[src/rtl/dac_channel_scheduler.sv]
// Two-channel MCP4822 update scheduler: round-robin grant, SPI mode 0 frame shifter, inter-frame CS gap.
// Optional LDAC_SYNC_EN: adds ldac_n, pulsed low once both channels have been written since the last pulse.
module dac_channel_scheduler #(
  parameter int SPI_DIV = 8,
  parameter int CS_GAP  = 2
) (
  input  logic        clk,
  input  logic        rst_n,
  input  logic        req_a,
  input  logic [11:0] data_a,
  output logic        ack_a,
  input  logic        req_b,
  input  logic [11:0] data_b,
  output logic        ack_b,
  output logic        busy,
`ifdef LDAC_SYNC_EN
  output logic        ldac_n,
`endif
  output logic        spi_cs_n,
  output logic        spi_sck,
  output logic        spi_mosi
);

  localparam int DIV_W = (SPI_DIV > 1) ? $clog2(SPI_DIV) : 1;
  localparam int GAP_W = (CS_GAP > 1) ? $clog2(CS_GAP) : 1;

  typedef enum logic [1:0] {IDLE, SHIFT, GAP} state_t;

  state_t           state;
  logic [DIV_W-1:0] div_cnt;
  logic [3:0]       bit_cnt;
  logic [GAP_W-1:0] gap_cnt;
  logic [15:0]      shreg;
  logic             last_b;
  logic             grant_a;
  logic             grant_b;
  logic             half_done;

  // last_b also names the channel of the frame in flight once a grant is made
  always_comb begin
    grant_a   = req_a && (!req_b || last_b);
    grant_b   = req_b && !grant_a;
    half_done = (div_cnt == DIV_W'(SPI_DIV - 1));
  end

  always_ff @(posedge clk or negedge rst_n) begin
    if (!rst_n) begin
      state    <= IDLE;
      div_cnt  <= '0;
      bit_cnt  <= '0;
      gap_cnt  <= '0;
      shreg    <= '0;
      last_b   <= 1'b1;
      ack_a    <= 1'b0;
      ack_b    <= 1'b0;
      busy     <= 1'b0;
      spi_cs_n <= 1'b1;
      spi_sck  <= 1'b0;
      spi_mosi <= 1'b0;
    end else begin
      ack_a <= 1'b0;
      ack_b <= 1'b0;
      case (state)
        IDLE: begin
          if (grant_a || grant_b) begin
            shreg    <= grant_a ? {4'b0011, data_a} : {4'b1011, data_b};
            spi_mosi <= grant_b;
            ack_a    <= grant_a;
            ack_b    <= grant_b;
            last_b   <= grant_b;
            spi_cs_n <= 1'b0;
            busy     <= 1'b1;
            div_cnt  <= '0;
            bit_cnt  <= '0;
            state    <= SHIFT;
          end
        end
        SHIFT: begin
          if (half_done) begin
            div_cnt <= '0;
            if (!spi_sck) begin
              spi_sck <= 1'b1;
            end else begin
              spi_sck <= 1'b0;
              // 16th falling edge closes the frame; otherwise present the next bit
              if (bit_cnt == 4'd15) begin
                spi_cs_n <= 1'b1;
                spi_mosi <= 1'b0;
                gap_cnt  <= '0;
                state    <= GAP;
              end else begin
                bit_cnt  <= bit_cnt + 4'd1;
                shreg    <= shreg << 1;
                spi_mosi <= shreg[14];
              end
            end
          end else begin
            div_cnt <= div_cnt + DIV_W'(1);
          end
        end
        GAP: begin
          if (gap_cnt == GAP_W'(CS_GAP - 1)) begin
            busy  <= 1'b0;
            state <= IDLE;
          end else begin
            gap_cnt <= gap_cnt + GAP_W'(1);
          end
        end
        default: state <= IDLE;
      endcase
    end
  end

`ifdef LDAC_SYNC_EN
  logic frame_end;
  logic wr_a;
  logic wr_b;
  logic ldac_cnt;

  always_comb begin
    frame_end = (state == SHIFT) && half_done && spi_sck && (bit_cnt == 4'd15);
  end

  // Flags are set in SHIFT and consumed in GAP, so set and clear never collide
  always_ff @(posedge clk or negedge rst_n) begin
    if (!rst_n) begin
      ldac_n   <= 1'b1;
      ldac_cnt <= 1'b0;
      wr_a     <= 1'b0;
      wr_b     <= 1'b0;
    end else begin
      if (frame_end) begin
        if (last_b) wr_b <= 1'b1;
        else        wr_a <= 1'b1;
      end
      if (state == GAP && wr_a && wr_b && ldac_n) begin
        ldac_n   <= 1'b0;
        ldac_cnt <= 1'b1;
        wr_a     <= 1'b0;
        wr_b     <= 1'b0;
      end else if (!ldac_n) begin
        if (ldac_cnt) ldac_cnt <= 1'b0;
        else          ldac_n   <= 1'b1;
      end
    end
  end
`endif

endmodule

[config.mk]
export PLATFORM = ihp-sg13g2
export DESIGN_NAME = dac_channel_scheduler
export DESIGN_NICKNAME = d
export VERILOG_FILES = /design/src/rtl/dac_channel_scheduler.sv
export SDC_FILE = /design/constraint.sdc
export NUM_CORES = 1
export LEC_CHECK = 0
export ABC_CLOCK_PERIOD_IN_PS = 1810
export BUFFER_PORTS_ARGS = -buffer_cell sg13g2_buf_2
export CORE_MARGIN = 20
export CORE_UTILIZATION = 60
export CTS_BUF_LIST = sg13g2_buf_16
export DETAILED_ROUTE_END_ITERATION = 10
export GPL_ROUTABILITY_DRIVEN = 1
export PLACE_DENSITY = 0.86
export REMOVE_ABC_BUFFERS = 1
export SYNTH_ARGS = -nofsm -noshare
export SYNTH_HDL_FRONTEND = slang
export SYNTH_SLANG_ARGS = --single-unit
[constraint.sdc]
create_clock -name clk -period 1.81 [get_ports clk]
set_input_delay 0.2715 -clock clk [delete_from_list [all_inputs] [get_ports clk]]
set_output_delay 0.2715 -clock clk [all_outputs]
set_load 0.05 [all_outputs]
==> flow_results.org, run 1 <==
** Pwr
- For this design the static power due to leakage is 100 nW.
- VDD sags by at most 2.78 mV.
- Power per cell area :: 758 nW/um2

** Yosys
- Synth area leader :: dfrbpq_1
- Main area contributors after synthesis :: dfrbpq_1, mux2_2, a22oi_1
- Synthesized area :: 3130 um2
- Proportion of synthesized chip area in sequential cells :: 50.1%
- Average cell area after synthesis :: 16.5 um2
- Gate count of the mapped netlist :: 190
- Register bit total from synthesis :: 32
- Yosys warns :: 1
- Share of Yosys cell area claimed by the top area cell type :: 50.1%
- The synthesized netlist contains 24 unique library cells.

** STA
- Clock skew on the completed layout was measured at 6.43 ps.
- Max-slew violation count :: 0
- At the pin with the least slew margin, the transition time is 379 ps.
- Setup violations remaining at the end of the flow were counted as 0.
- Period utilisation layout :: 73.8%
- Setup total negative slack on the finished layout was measured at 0 ps.
- The final count of hold timing violations was 0.
- Headroom to the max-slew limit came out at 84.9%.
- Maximum operating frequency :: 748 MHz
- Fin crit period :: 1340 ps
- The max-fanout violation count came to 0.
- In the post-route analysis, the smallest setup slack over all paths is 474 ps.
- Setup repair after global routing missed its margin :: false

** Job
- Max-Cap Viols :: 0

** Global routing
- The initial antenna violation count is 0.
- Overflow after GRT :: 0
- Maximum number of pins on one net before global-route repair :: 9
- Global routing consumed, on the Metal4 layer, 0.428% of the routing resources.
- In the global route stage, Metal3 resource usage came out at 9.92%.
- Global routing used 19.8% of the available Metal2 tracks.
- For this run, the total global-route usage over all layers was measured as 7.19%.
- In this run the most used layer during global routing was Metal2.
- Vias in the first global route :: 1541
- The first global-routing pass estimated 9.74 mm of wire.

** Place
- HPWL Detailed :: 4.80 mm
- During placement, the flow inserted port buffers numbering 33.
- Pre-CTS setup slack :: 476 ps
- The placed instances occupy a cell area of 3460 um2.
- Global placer's final weighted congestion :: 0.480

** Worst setup path
- Endpoint kind of the worst setup timing path :: flop
- Data required, critical path :: 1850 ps
- Data arrival at the endpoint of the critical path :: 1380 ps
- The worst setup path is of the flop to flop kind.
- CP Launch Type :: flop
- Critical-path maximum fanout :: 8

** Finish
- The number of antenna diodes in the final layout is 0.
- Filler cell count in the final layout :: 186
- After the last flow step, the layout net total stands at 268.
- Ratio of cells with drive above 1 in the final layout :: 22.3%
- Signed area change from the synthesized netlist to the final layout :: 23.4%
- The finished cells cover 3860 um2.

** Outcome
- Run status :: finished, final reports clean

** Routing
- Routed via count divided by cell count :: 6.69
- Overall via count from detail_route :: 1593
- DRT Wirelength :: 6.13 mm
- Final routed DRC violation total :: 0
- Number of violations reported at the end of detailed-routing iteration 0 :: 101
- First-pass iteration count of the detailed router :: 4
- In this run the remaining antenna-violating nets after routing total 0.
- Drt wl/cell :: 25.8 um

** Clock network
- Post-cts resize count :: 0
- The H-tree was split into 3 levels.
- CTS tree :: built
- TritonCTS created 9 clock buffers.
- No sink is reached through more buffers than the 2 on the longest clock path.
- After clock tree synthesis, the clock-pin slew on the worst setup and hold paths is 20 ps.
- The cell sitting at the root of the clock tree is a buf_16.
- Clock latency of the later-clocked register in the worst-skew pair :: 160 ps
- CTS saw 32 sinks.
- For this design, the CTS-stage hold fixing added 0 buffers.
- Number of buffers inserted by post-CTS setup repair :: 0

** Die
- During I/O placement, the number of pins put on the boundary was 34.
- In this run the horizontal extent of the chip is 112 um.
- The flow inserted 0 tap cells.
- The floorplan step defined a core boundary enclosing 4900 um2.
- After floorplanning, the core was divided into 18 placement rows.
- Starting density of the core :: 63.9%
- Die footprint :: 12600 um2
- Die height :: 112 um

** Worst hold path
- The worst hold path belongs to the class flop to flop.
critical path, stage by stage (launching register included):
cell and delay, ps:
dfrbpq_1 230, nand4_1 300, o21ai_1 210, nand2_2 110, buf_1 190, mux2_2 180
cell usage after synthesis, drive strengths merged:
library cell / number
nand4: 4
nand3: 7
a22oi: 16
mux2: 15
and2: 15
a21o: 6
and4: 1
or2: 1
a21oi: 14
inv: 22
buf: 11
nor3: 4
nand2b: 4
nand2: 6
xnor2: 1
o21ai: 19
nor2: 6
nor4: 4
dfrbpq: 32
nor2b: 2
power breakdown:
group | switching (mW) | internal, mW
registers | 0.112 | 1.26
clock network | 0.240 | 0.719
logic | 0.301 | 0.291
worst paths after layout:
kind,start,end,slack [ps],depth (start not counted)
max in group asynchronous,rst_n,busy$_DFFE_PN0P_,1140,2
min in group asynchronous,rst_n,shreg[13]$_DFFE_PN0P_,350,1
hold / removal,shreg[11]$_DFFE_PN0P_,shreg[12]$_DFFE_PN0P_,300,2
setup reg to reg,div_cnt[0]$_DFFE_PN0P_,shreg[11]$_DFFE_PN0P_,470,5
hold reg to reg,shreg[11]$_DFFE_PN0P_,shreg[12]$_DFFE_PN0P_,300,2
setup / recovery,div_cnt[0]$_DFFE_PN0P_,shreg[11]$_DFFE_PN0P_,470,5
sequential cells by signal (all words and copies together), names as in the netlist:
register  count
spi_mosi      1
bit_cnt       4
shreg        15
state         2
ack_b         1
gap_cnt       1
ack_a         1
spi_sck       1
spi_cs_n      1
div_cnt       3
busy          1
last_b        1
through the flow:
| step | power, mW | std cells | hold WS (ps) | util (%) |
|---|---|---|---|---|
| after floorplan | 1.79 | 179 | 263 | - |
| after global placement | 1.93 | 229 | 284 | 70.6 |
| after detailed placement | 1.97 | 229 | 286 | 70.6 |
| after CTS | 2.94 | 238 | 300 | 78.9 |
| after global routing | 3.04 | 238 | 304 | 78.9 |
| final | 2.93 | 238 | 295 | 78.9 |
area by class of cell:
class / instances / area (um2) / share of cell area, %
inverters: 22 / 120 / 3.10
flip-flops and latches: 32 / 1570 / 40.6
clock buffers: 9 / 408 / 10.6
repair buffers: 50 / 425 / 11.0
multi-input cells: 125 / 1340 / 34.8
layer usage:
metal   share of wire [%]  routed length, um  vias up
Metal5                  0                  0        -
Metal4                8.1                495        0
Metal3                 40               2480       82
Metal2                 51               3160      726
Metal1                  -                  -      785
logic make-up (layout without fill, tap and decap cells):
kind of cell	after synthesis	count (layout)	synth area share, %
XOR/XNOR	1	1	0.464
flip-flops	32	32	50.1
AND/OR/NAND/NOR	54	54	15.7
AO/OA/AOI/OAI	55	55	17.5
buffers and inverters	33	81	7.01
multiplexers	15	15	9.21
cells in the final DEF (no fill, tap or decap), drive strengths merged:
cell type / instances
a21o: 6
a21oi: 14
a22oi: 16
and2: 15
and4: 1
buf: 59
dfrbpq: 32
inv: 22
mux2: 15
nand2: 6
nand2b: 4
nand3: 7
nand4: 4
nor2: 6
nor2b: 2
nor3: 4
nor4: 4
o21ai: 19
or2: 1
xnor2: 1
(Power assumes the default switching activity.)
==> inputs of run 2 (changes only) <==
--- a/config.mk
+++ b/config.mk
@@ -5,14 +5,14 @@
 export SDC_FILE = /design/constraint.sdc
 export NUM_CORES = 1
 export LEC_CHECK = 0
-export ABC_CLOCK_PERIOD_IN_PS = 1810
+export ABC_CLOCK_PERIOD_IN_PS = 1110
 export BUFFER_PORTS_ARGS = -buffer_cell sg13g2_buf_2
 export CORE_MARGIN = 20
-export CORE_UTILIZATION = 60
+export CORE_UTILIZATION = 50
 export CTS_BUF_LIST = sg13g2_buf_16
 export DETAILED_ROUTE_END_ITERATION = 10
 export GPL_ROUTABILITY_DRIVEN = 1
-export PLACE_DENSITY = 0.86
+export PLACE_DENSITY = 0.76
 export REMOVE_ABC_BUFFERS = 1
 export SYNTH_ARGS = -nofsm -noshare
 export SYNTH_HDL_FRONTEND = slang
==> constraint.sdc (replaced) <==
create_clock -name clk -period 1.11 [get_ports clk]
set_input_delay 0.1665 -clock clk [delete_from_list [all_inputs] [get_ports clk]]
set_output_delay 0.1665 -clock clk [all_outputs]
set_load 0.05 [all_outputs]
==> run 2 against run 1 <==
- power grew 66%
- register-to-register slack worse by 450 ps
- global-route usage down 0.98 points
- maximum frequency rose by 24%
- largest power group unchanged
- highest routed layer unchanged
==> flow_results.org, run 2 (same netlist as run 1, synthesis figures left out) <==
** Outcome
- The run finished with clean final reports.

** Clock network
- The number of levels the H-tree was split into came to 3 (unchanged).
- Maximum buffer depth of the clock tree :: 2 (unchanged)
- CTS tree :: built
- Clock latency of the later-clocked register in the worst-skew pair :: 160 ps (about the same)
- Number of clock sinks seen by CTS :: 32 (unchanged)
- The hold buffer count at cts was 0 (unchanged).
- The total CTS buffers is 9 (unchanged).
- The clock transition time at the flip-flop clock pins of the worst setup and hold paths is 20 ps (about the same).
- CTS root buffer :: buf_16

** Global routing
- The global-route wire length before repair is 9.48 mm (-2.7%).
- Vias in the first global route :: 1555 (+0.91%)
- The initial antenna violation count was 0 (unchanged).
- Overflow after GRT :: 0 (unchanged)
- GRT Util Overall :: 6.21% (-0.98 points)
- The maximum number of pins on one net before global-route repair was 9 (unchanged).

** STA
- Final worst clock skew :: 7.26 ps (+0.832 ps)
- The slew of the pin with the lowest slew margin came to 233 ps (-146 ps).
- The post-route setup TNS is 0 ps (unchanged).
- Period utilisation layout :: 97.4% (+24 points)
- Final setup viols :: 0 (unchanged)
- Maximum operating frequency :: 925 MHz (+24%)
- Number of endpoints with negative hold slack in the final report :: 0 (unchanged)
- Relative slew slack :: 90.7% (+5.8 points)
- The count of final max-slew check failures is 0 (unchanged).
- The final period demand of the worst path was 1080 ps (-255 ps).
- The worst hold slack was 235 ps (-60.1 ps).
- Worst path setup slack after routing :: 28.4 ps (-445 ps)
- Pins over their fanout limit :: 0 (unchanged)
- Setup repair after global routing missed its margin :: false

** Finish
- The summed area of non-filler cells in the final layout is 4030 um2 (+4.2%).
- The number of diodes added for antenna fixing was 0 (unchanged).
- The share of cells above drive strength 1 came to 23.8% (+1.6 points).
- Leaving out fill and tap cells, the most frequent cell in the layout is buf_2.
- Net count of the finished layout :: 286 (+6.7%)
- From synthesis to final layout, the design area changed by 28.6%.
- Filler cell count in the final layout :: 285 (+53%)
- Finished Layout Cells :: 256 (+7.6%)
- Largest registers :: shreg (15), bit_cnt (4), div_cnt (3)
- shreg holds more flip-flops than any other register.
- Number of flip-flops under the largest register name :: 15 (unchanged)
- The core occupancy in the finished layout is 67.7% (-11 points).
- Most frequent cells in the layout :: buf_2, dfrbpq_1, buf_1

** Pwr
- The cell area power density is 1200 nW/um2 (+59%).
- Total power of the final layout :: 4.85 mW (+66%)
- Cell leakage power :: 152 nW (+51%)
- The peak supply drop was 10.9 mV (+290%).

** Job
- Max-Cap Viols :: 0 (unchanged)

** Place
- # port buffers :: 33 (unchanged)
- The pre-CTS setup slack is 68.0 ps (-408 ps).
- Placed cells :: 246 (+7.4%)
- The routability congestion estimate from global placement was 0.501 (+4.4%).
- The final HPWL from detailed placement is 4.49 mm (-6.3%).
- The instance area at placement was 3590 um2 (+4.0%).

** Routing
- Final routed DRC violation total :: 0 (unchanged)
- DRT Wirelength :: 5.88 mm (-4.1%)
- The count of antenna-violating nets left after detailed routing is 0 (unchanged).
- Drt wl/cell :: 23.0 um (-11%)
- The DRC marker count from the first detailed-route iteration came to 64 (-37%).
- Overall via count from detail_route :: 1536 (-3.6%)
- The total iterations of the first detailed-routing run was 4 (unchanged).
- The routed via count divided by cell count was 6.00 (-10%).

** Worst setup path
- The reg2reg setup slack was 30 ps (-450 ps).
- Data arrival at the endpoint of the critical path :: 1120 ps (-260 ps)
- FF-to-FF End :: shreg[2]$_DFFE_PN0P_
- Worst reg2reg startpoint :: bit_cnt[2]$_DFFE_PN0P_
- Number of buffers and inverters on the critical path :: 1 (unchanged)
- In this design, the largest share of critical-path delay is due to simple AND/OR/NAND/NOR gates.
- The delay of the slowest cell on the worst path is 230 ps (-70 ps).
- Critical-path maximum fanout :: 7 (-1)
- The critical path is of the flop to flop type.
- The count of cells along the worst register-to-register path was 5 (unchanged).
- Data required, critical path :: 1150 ps (-700 ps)
- Endpoint kind of the worst setup timing path :: flop
- The critical path goes through and4_1 -> o21ai_1 -> nand2_2 -> buf_2 -> mux2_2.
- The largest individual stage delay along the critical path comes from the cell and4_1.
- STA classifies the critical path startpoint as a flop.

** Die
- N_taps :: 0 (unchanged)
- The die width came to 119 um (+6.1%).
- Number of top-level design ports :: 34 (unchanged)
- Die footprint :: 14200 um2 (+13%)
- Die height :: 119 um (+6.1%)
- The initial standard-cell utilization of the core is 52.6% (-11 points).
- The number of cell rows is 20 (+2).
- Core outline area :: 5950 um2 (+21%)

** Worst hold path
- Class of the most critical hold timing path :: input port to async pin
-- run 2: layer usage --
layer   up-vias  GRT usage [%]  wire, um
Metal1      820              -         -
Metal2      679           16.3      3140
Metal3       37           9.45      2580
Metal4        0              0       165
Metal5        -              0         0
-- run 2: area by class of cell --
type	instances	area [um2]	area share, %
flip-flops and latches	32	1570	39.0
clock buffers	9	408	10.1
inverters	22	120	2.97
repair buffers	68	570	14.2
multi-input cells	125	1360	33.8
-- run 2: worst register-to-register path, stage delays in order (launching register included) --
cell      delay, ps
dfrbpq_1        210
and4_1          230
o21ai_1         110
nand2_2          60
buf_2           140
mux2_2          200
-- run 2: worst max-delay path by stage --
stage | start | to | slack, ps | depth (start not counted)
global placement | bit_cnt[2]$_DFFE_PN0P_ | shreg[10]$_DFFE_PN0P_ | 70 | 5
detailed placement | bit_cnt[2]$_DFFE_PN0P_ | shreg[1]$_DFFE_PN0P_ | 70 | 5
finish | bit_cnt[2]$_DFFE_PN0P_ | shreg[2]$_DFFE_PN0P_ | 30 | 5
global route | bit_cnt[2]$_DFFE_PN0P_ | shreg[1]$_DFFE_PN0P_ | 0.7 | 5
CTS | state[0]$_DFFE_PN0P_ | shreg[11]$_DFFE_PN0P_ | 60 | 6
floorplan | state[0]$_DFFE_PN0P_ | spi_sck$_DFFE_PN0P_ | -280 | 3
-- run 2: repair_timing --
action,CTS,global route
setup buffers,0,1
gates resized for setup,0,3
setup endpoints to repair,0,11
-- run 2: power breakdown --
part | internal, mW | switching (mW) | total (mW)
combinational | 0.534 | 0.547 | 1.08
clock | 1.17 | 0.401 | 1.57
sequential | 2.06 | 0.133 | 2.20
==> inputs of run 3 (changes only) <==
--- a/config.mk
+++ b/config.mk
@@ -12,7 +12,7 @@
 export CTS_BUF_LIST = sg13g2_buf_16
 export DETAILED_ROUTE_END_ITERATION = 10
 export GPL_ROUTABILITY_DRIVEN = 1
-export PLACE_DENSITY = 0.76
+export PLACE_DENSITY_LB_ADDON = 0.25
 export REMOVE_ABC_BUFFERS = 1
 export SYNTH_ARGS = -nofsm -noshare
 export SYNTH_HDL_FRONTEND = slang
==> run 3 against run 2 <==
- highest routed layer unchanged
- worst hold slack got worse by 1.0 ps
- maximum frequency rose by 2.0%
- clock power hardly changed
- critical endpoint is now shreg[11]$_DFFE_PN0P_
- clock skew down 6.4 ps
==> flow_results.org, run 3 (same netlist as run 1, synthesis figures left out) <==
** Finish
- Largest registers :: shreg (15), bit_cnt (4), div_cnt (3)
- Number of flip-flops under the largest register name :: 15 (unchanged)
- N_diodes :: 0 (unchanged)
- Top reg by flops :: shreg
- Signed area change from the synthesized netlist to the final layout :: 29.1%
- Most frequent standard cell in the layout excluding fill and tap cells :: buf_2
- The share of cells above drive strength 1 came to 22.9% (-0.96 points).
- Most frequent cells in the layout :: buf_2, dfrbpq_1, buf_1
- The summed area of non-filler cells in the final layout came to 4040 um2 (+0.41%).
- Net count of the finished layout :: 288 (+0.70%)

** Pwr
- The cell area power density is 1200 nW/um2 (-0.13%).
- The part of the total power dissipated in the clock network was 32.4% (about the same).
- Total power of the final layout :: 4.86 mW (+0.27%)
- Proportion of power drawn by combinational gates :: 22.5% (+0.2 points)
- Worst VDD drop :: 7.56 mV (-31%)
- The switching power came to 1.09 mW (+0.45%).
- The internal power of the cells came to 3.78 mW (+0.22%).
- The switching part of the total was 22.3% (+0.039 points).
- Sequential share of power :: 45.1% (-0.2 points)
- Cell leakage power :: 147 nW (-2.8%)

** Place
- The instance area at placement is 3630 um2 (+0.86%).
- The final HPWL from detailed placement was 4.72 mm (+4.9%).
- The count of input and output buffers came to 33 (unchanged).
- The pre-CTS setup slack was 23.4 ps (-44.6 ps).
- The routability congestion estimate from global placement was 0.488 (-2.5%).

** Clock network
- TritonCTS built the clock tree.
- Maximum buffer depth of the clock tree :: 2 (unchanged)
- The number of levels the H-tree was split into came to 3 (unchanged).
- Number of buffers inserted by post-CTS setup repair :: 0 (unchanged)
- The clock network latency to the later pin of the worst-skew pair is 160 ps (about the same).
- The sink count of the clock tree was 32 (unchanged).
- Post-CTS Hold Fix Bufs :: 0 (unchanged)
- The clock transition time at the flip-flop clock pins of the worst setup and hold paths came to 20 ps (about the same).
- CTS root buffer :: buf_16
- The total CTS buffers came to 9 (unchanged).
- Post-cts resize count :: 0 (unchanged)

** Routing
- The via total after detailed routing is 1568 (+2.1%).
- Routed via count divided by cell count :: 6.08 (+1.3%)
- The DRC marker count from the first detailed-route iteration was 92 (+44%).
- First-pass iteration count of the detailed router :: 4 (unchanged)
- DRT Wirelength :: 6.11 mm (+3.9%)
- Remaining number of nets flagged by the antenna check after routing :: 0 (unchanged)
- The post-detailed-route DRC marker count came to 0 (unchanged).
- Drt wl/cell :: 23.7 um (+3.1%)

** Die
- Die footprint :: 14200 um2 (unchanged)
- The die width came to 119 um (unchanged).
- Standard-cell row count :: 20 (unchanged)
- Starting density of the core :: 52.6% (unchanged)
- The tap cell count came to 0 (unchanged).
- The y dimension of the die came to 119 um (unchanged).
- Core outline area :: 5950 um2 (unchanged)
- Number of top-level design ports :: 34 (unchanged)

** STA
- Final worst clock skew :: 0.817 ps (-6.44 ps)
- Max-slew violation count :: 0 (unchanged)
- The final period demand of the worst path is 1060 ps (-21.3 ps).
- Relative slew slack :: 90.2% (-0.52 points)
- Minimum hold slack :: 234 ps (-1.03 ps)
- The max-fanout violation count was 0 (unchanged).
- The highest clock rate is 943 MHz (+2.0%).
- Total negative setup slack :: 0 ps (unchanged)
- Worst path setup slack after routing :: 49.6 ps (+21.3 ps)
- Period utilisation layout :: 95.5% (-1.9 points)
- The slew of the pin with the lowest slew margin was 246 ps (+13.0 ps).
- Number of endpoints with negative hold slack in the final report :: 0 (unchanged)
- The count of final setup violators came to 0 (unchanged).

** Outcome
- Run status :: finished, final reports clean

** Worst setup path
- Data required, critical path :: 1150 ps (about the same)
- List of cells traversed by the critical path :: and4_1 -> o21ai_1 -> nand2_2 -> buf_2 -> mux2_2
- Critical-path maximum fanout :: 7 (unchanged)
- The delay of the slowest cell on the worst path was 220 ps (about the same).
- CP Launch Type :: flop
- Data arrival at the endpoint of the critical path :: 1100 ps (-20 ps)
- Critical path's slowest cell :: dfrbpq_1
- STA classifies the critical path endpoint as a flop.
- The critical path is of the flop to flop type.

** Global routing
- GRT Util Overall :: 6.32% (+0.11 points)
- Vias in the first global route :: 1617 (+4.0%)
- The global-route wire length before repair is 9.84 mm (+3.9%).
- The initial antenna violation count was 0 (unchanged).
- The leftover overflow at the end of global routing is 0 (unchanged).
- The maximum number of pins on one net before global-route repair came to 9 (unchanged).

** Job
- Max-Cap Viols :: 0 (unchanged)

** Worst hold path
- The tightest min-delay check is of the input port to flop type.
==> run 3: cell types whose count changed in the layout (fill, tap and decap cells not counted), sizes merged <==
cell,before,now
buf,77,79
==> run 3: final cells by class <==
| type | count | area [um2] |
|---|---|---|
| Fill cell | 310 | 1910 |
| Sequential cell | 32 | 1570 |
| Inverter | 22 | 120 |
| Multi-Input combinational cell | 125 | 1350 |
| Timing Repair Buffer | 70 | 599 |
| Clock buffer | 9 | 408 |
==> run 3: worst max-delay path: cells and delay by family (launching register included) <==
family	cells	cell delay [ps]
AO/OA/AOI/OAI	1	110
multiplexers	1	190
AND/OR/NAND/NOR	2	290
flip-flops	1	220
buffers and inverters	1	130
==> run 3: worst paths after layout <==
path	end	start	slack, ps	cells after the start
max	shreg[11]$_DFFE_PN0P_	bit_cnt[2]$_DFFE_PN0P_	50	5
min	ack_b$_DFF_PN0_	req_b	230	3
max reg2reg	shreg[11]$_DFFE_PN0P_	bit_cnt[2]$_DFFE_PN0P_	50	5
min reg2reg	shreg[13]$_DFFE_PN0P_	shreg[12]$_DFFE_PN0P_	300	2
max in group asynchronous	state[0]$_DFFE_PN0P_	rst_n	420	4
min in group asynchronous	spi_cs_n$_DFFE_PN1P_	rst_n	270	1
==> run 3: power by group through the flow <==
stage,logic (mW),registers (mW),clock network [mW]
finish,1.09,2.19,1.58
global route,1.19,2.22,1.63
floorplan,0.656,2.26,0
CTS,1.09,2.19,1.59
global placement,1.04,2.19,0
detailed placement,1.08,2.20,0
==> run 3: stage by stage <==
stage | instances | utilization [%]
2_1_floorplan | 179 | -
3_3_place_gp | 248 | 60.8
3_5_place_dp | 249 | 60.9
4_1_cts | 258 | 67.8
5_1_grt | 258 | 67.9
6_report | 258 | 67.9
==> run 3: layer usage <==
metal | up-vias | global-route usage, % | wire [um]
Metal1 | 826 | - | -
Metal3 | 29 | 8.66 | 2530
Metal5 | - | 0 | 0
Metal4 | 0 | 0.204 | 152
Metal2 | 713 | 17.6 | 3430
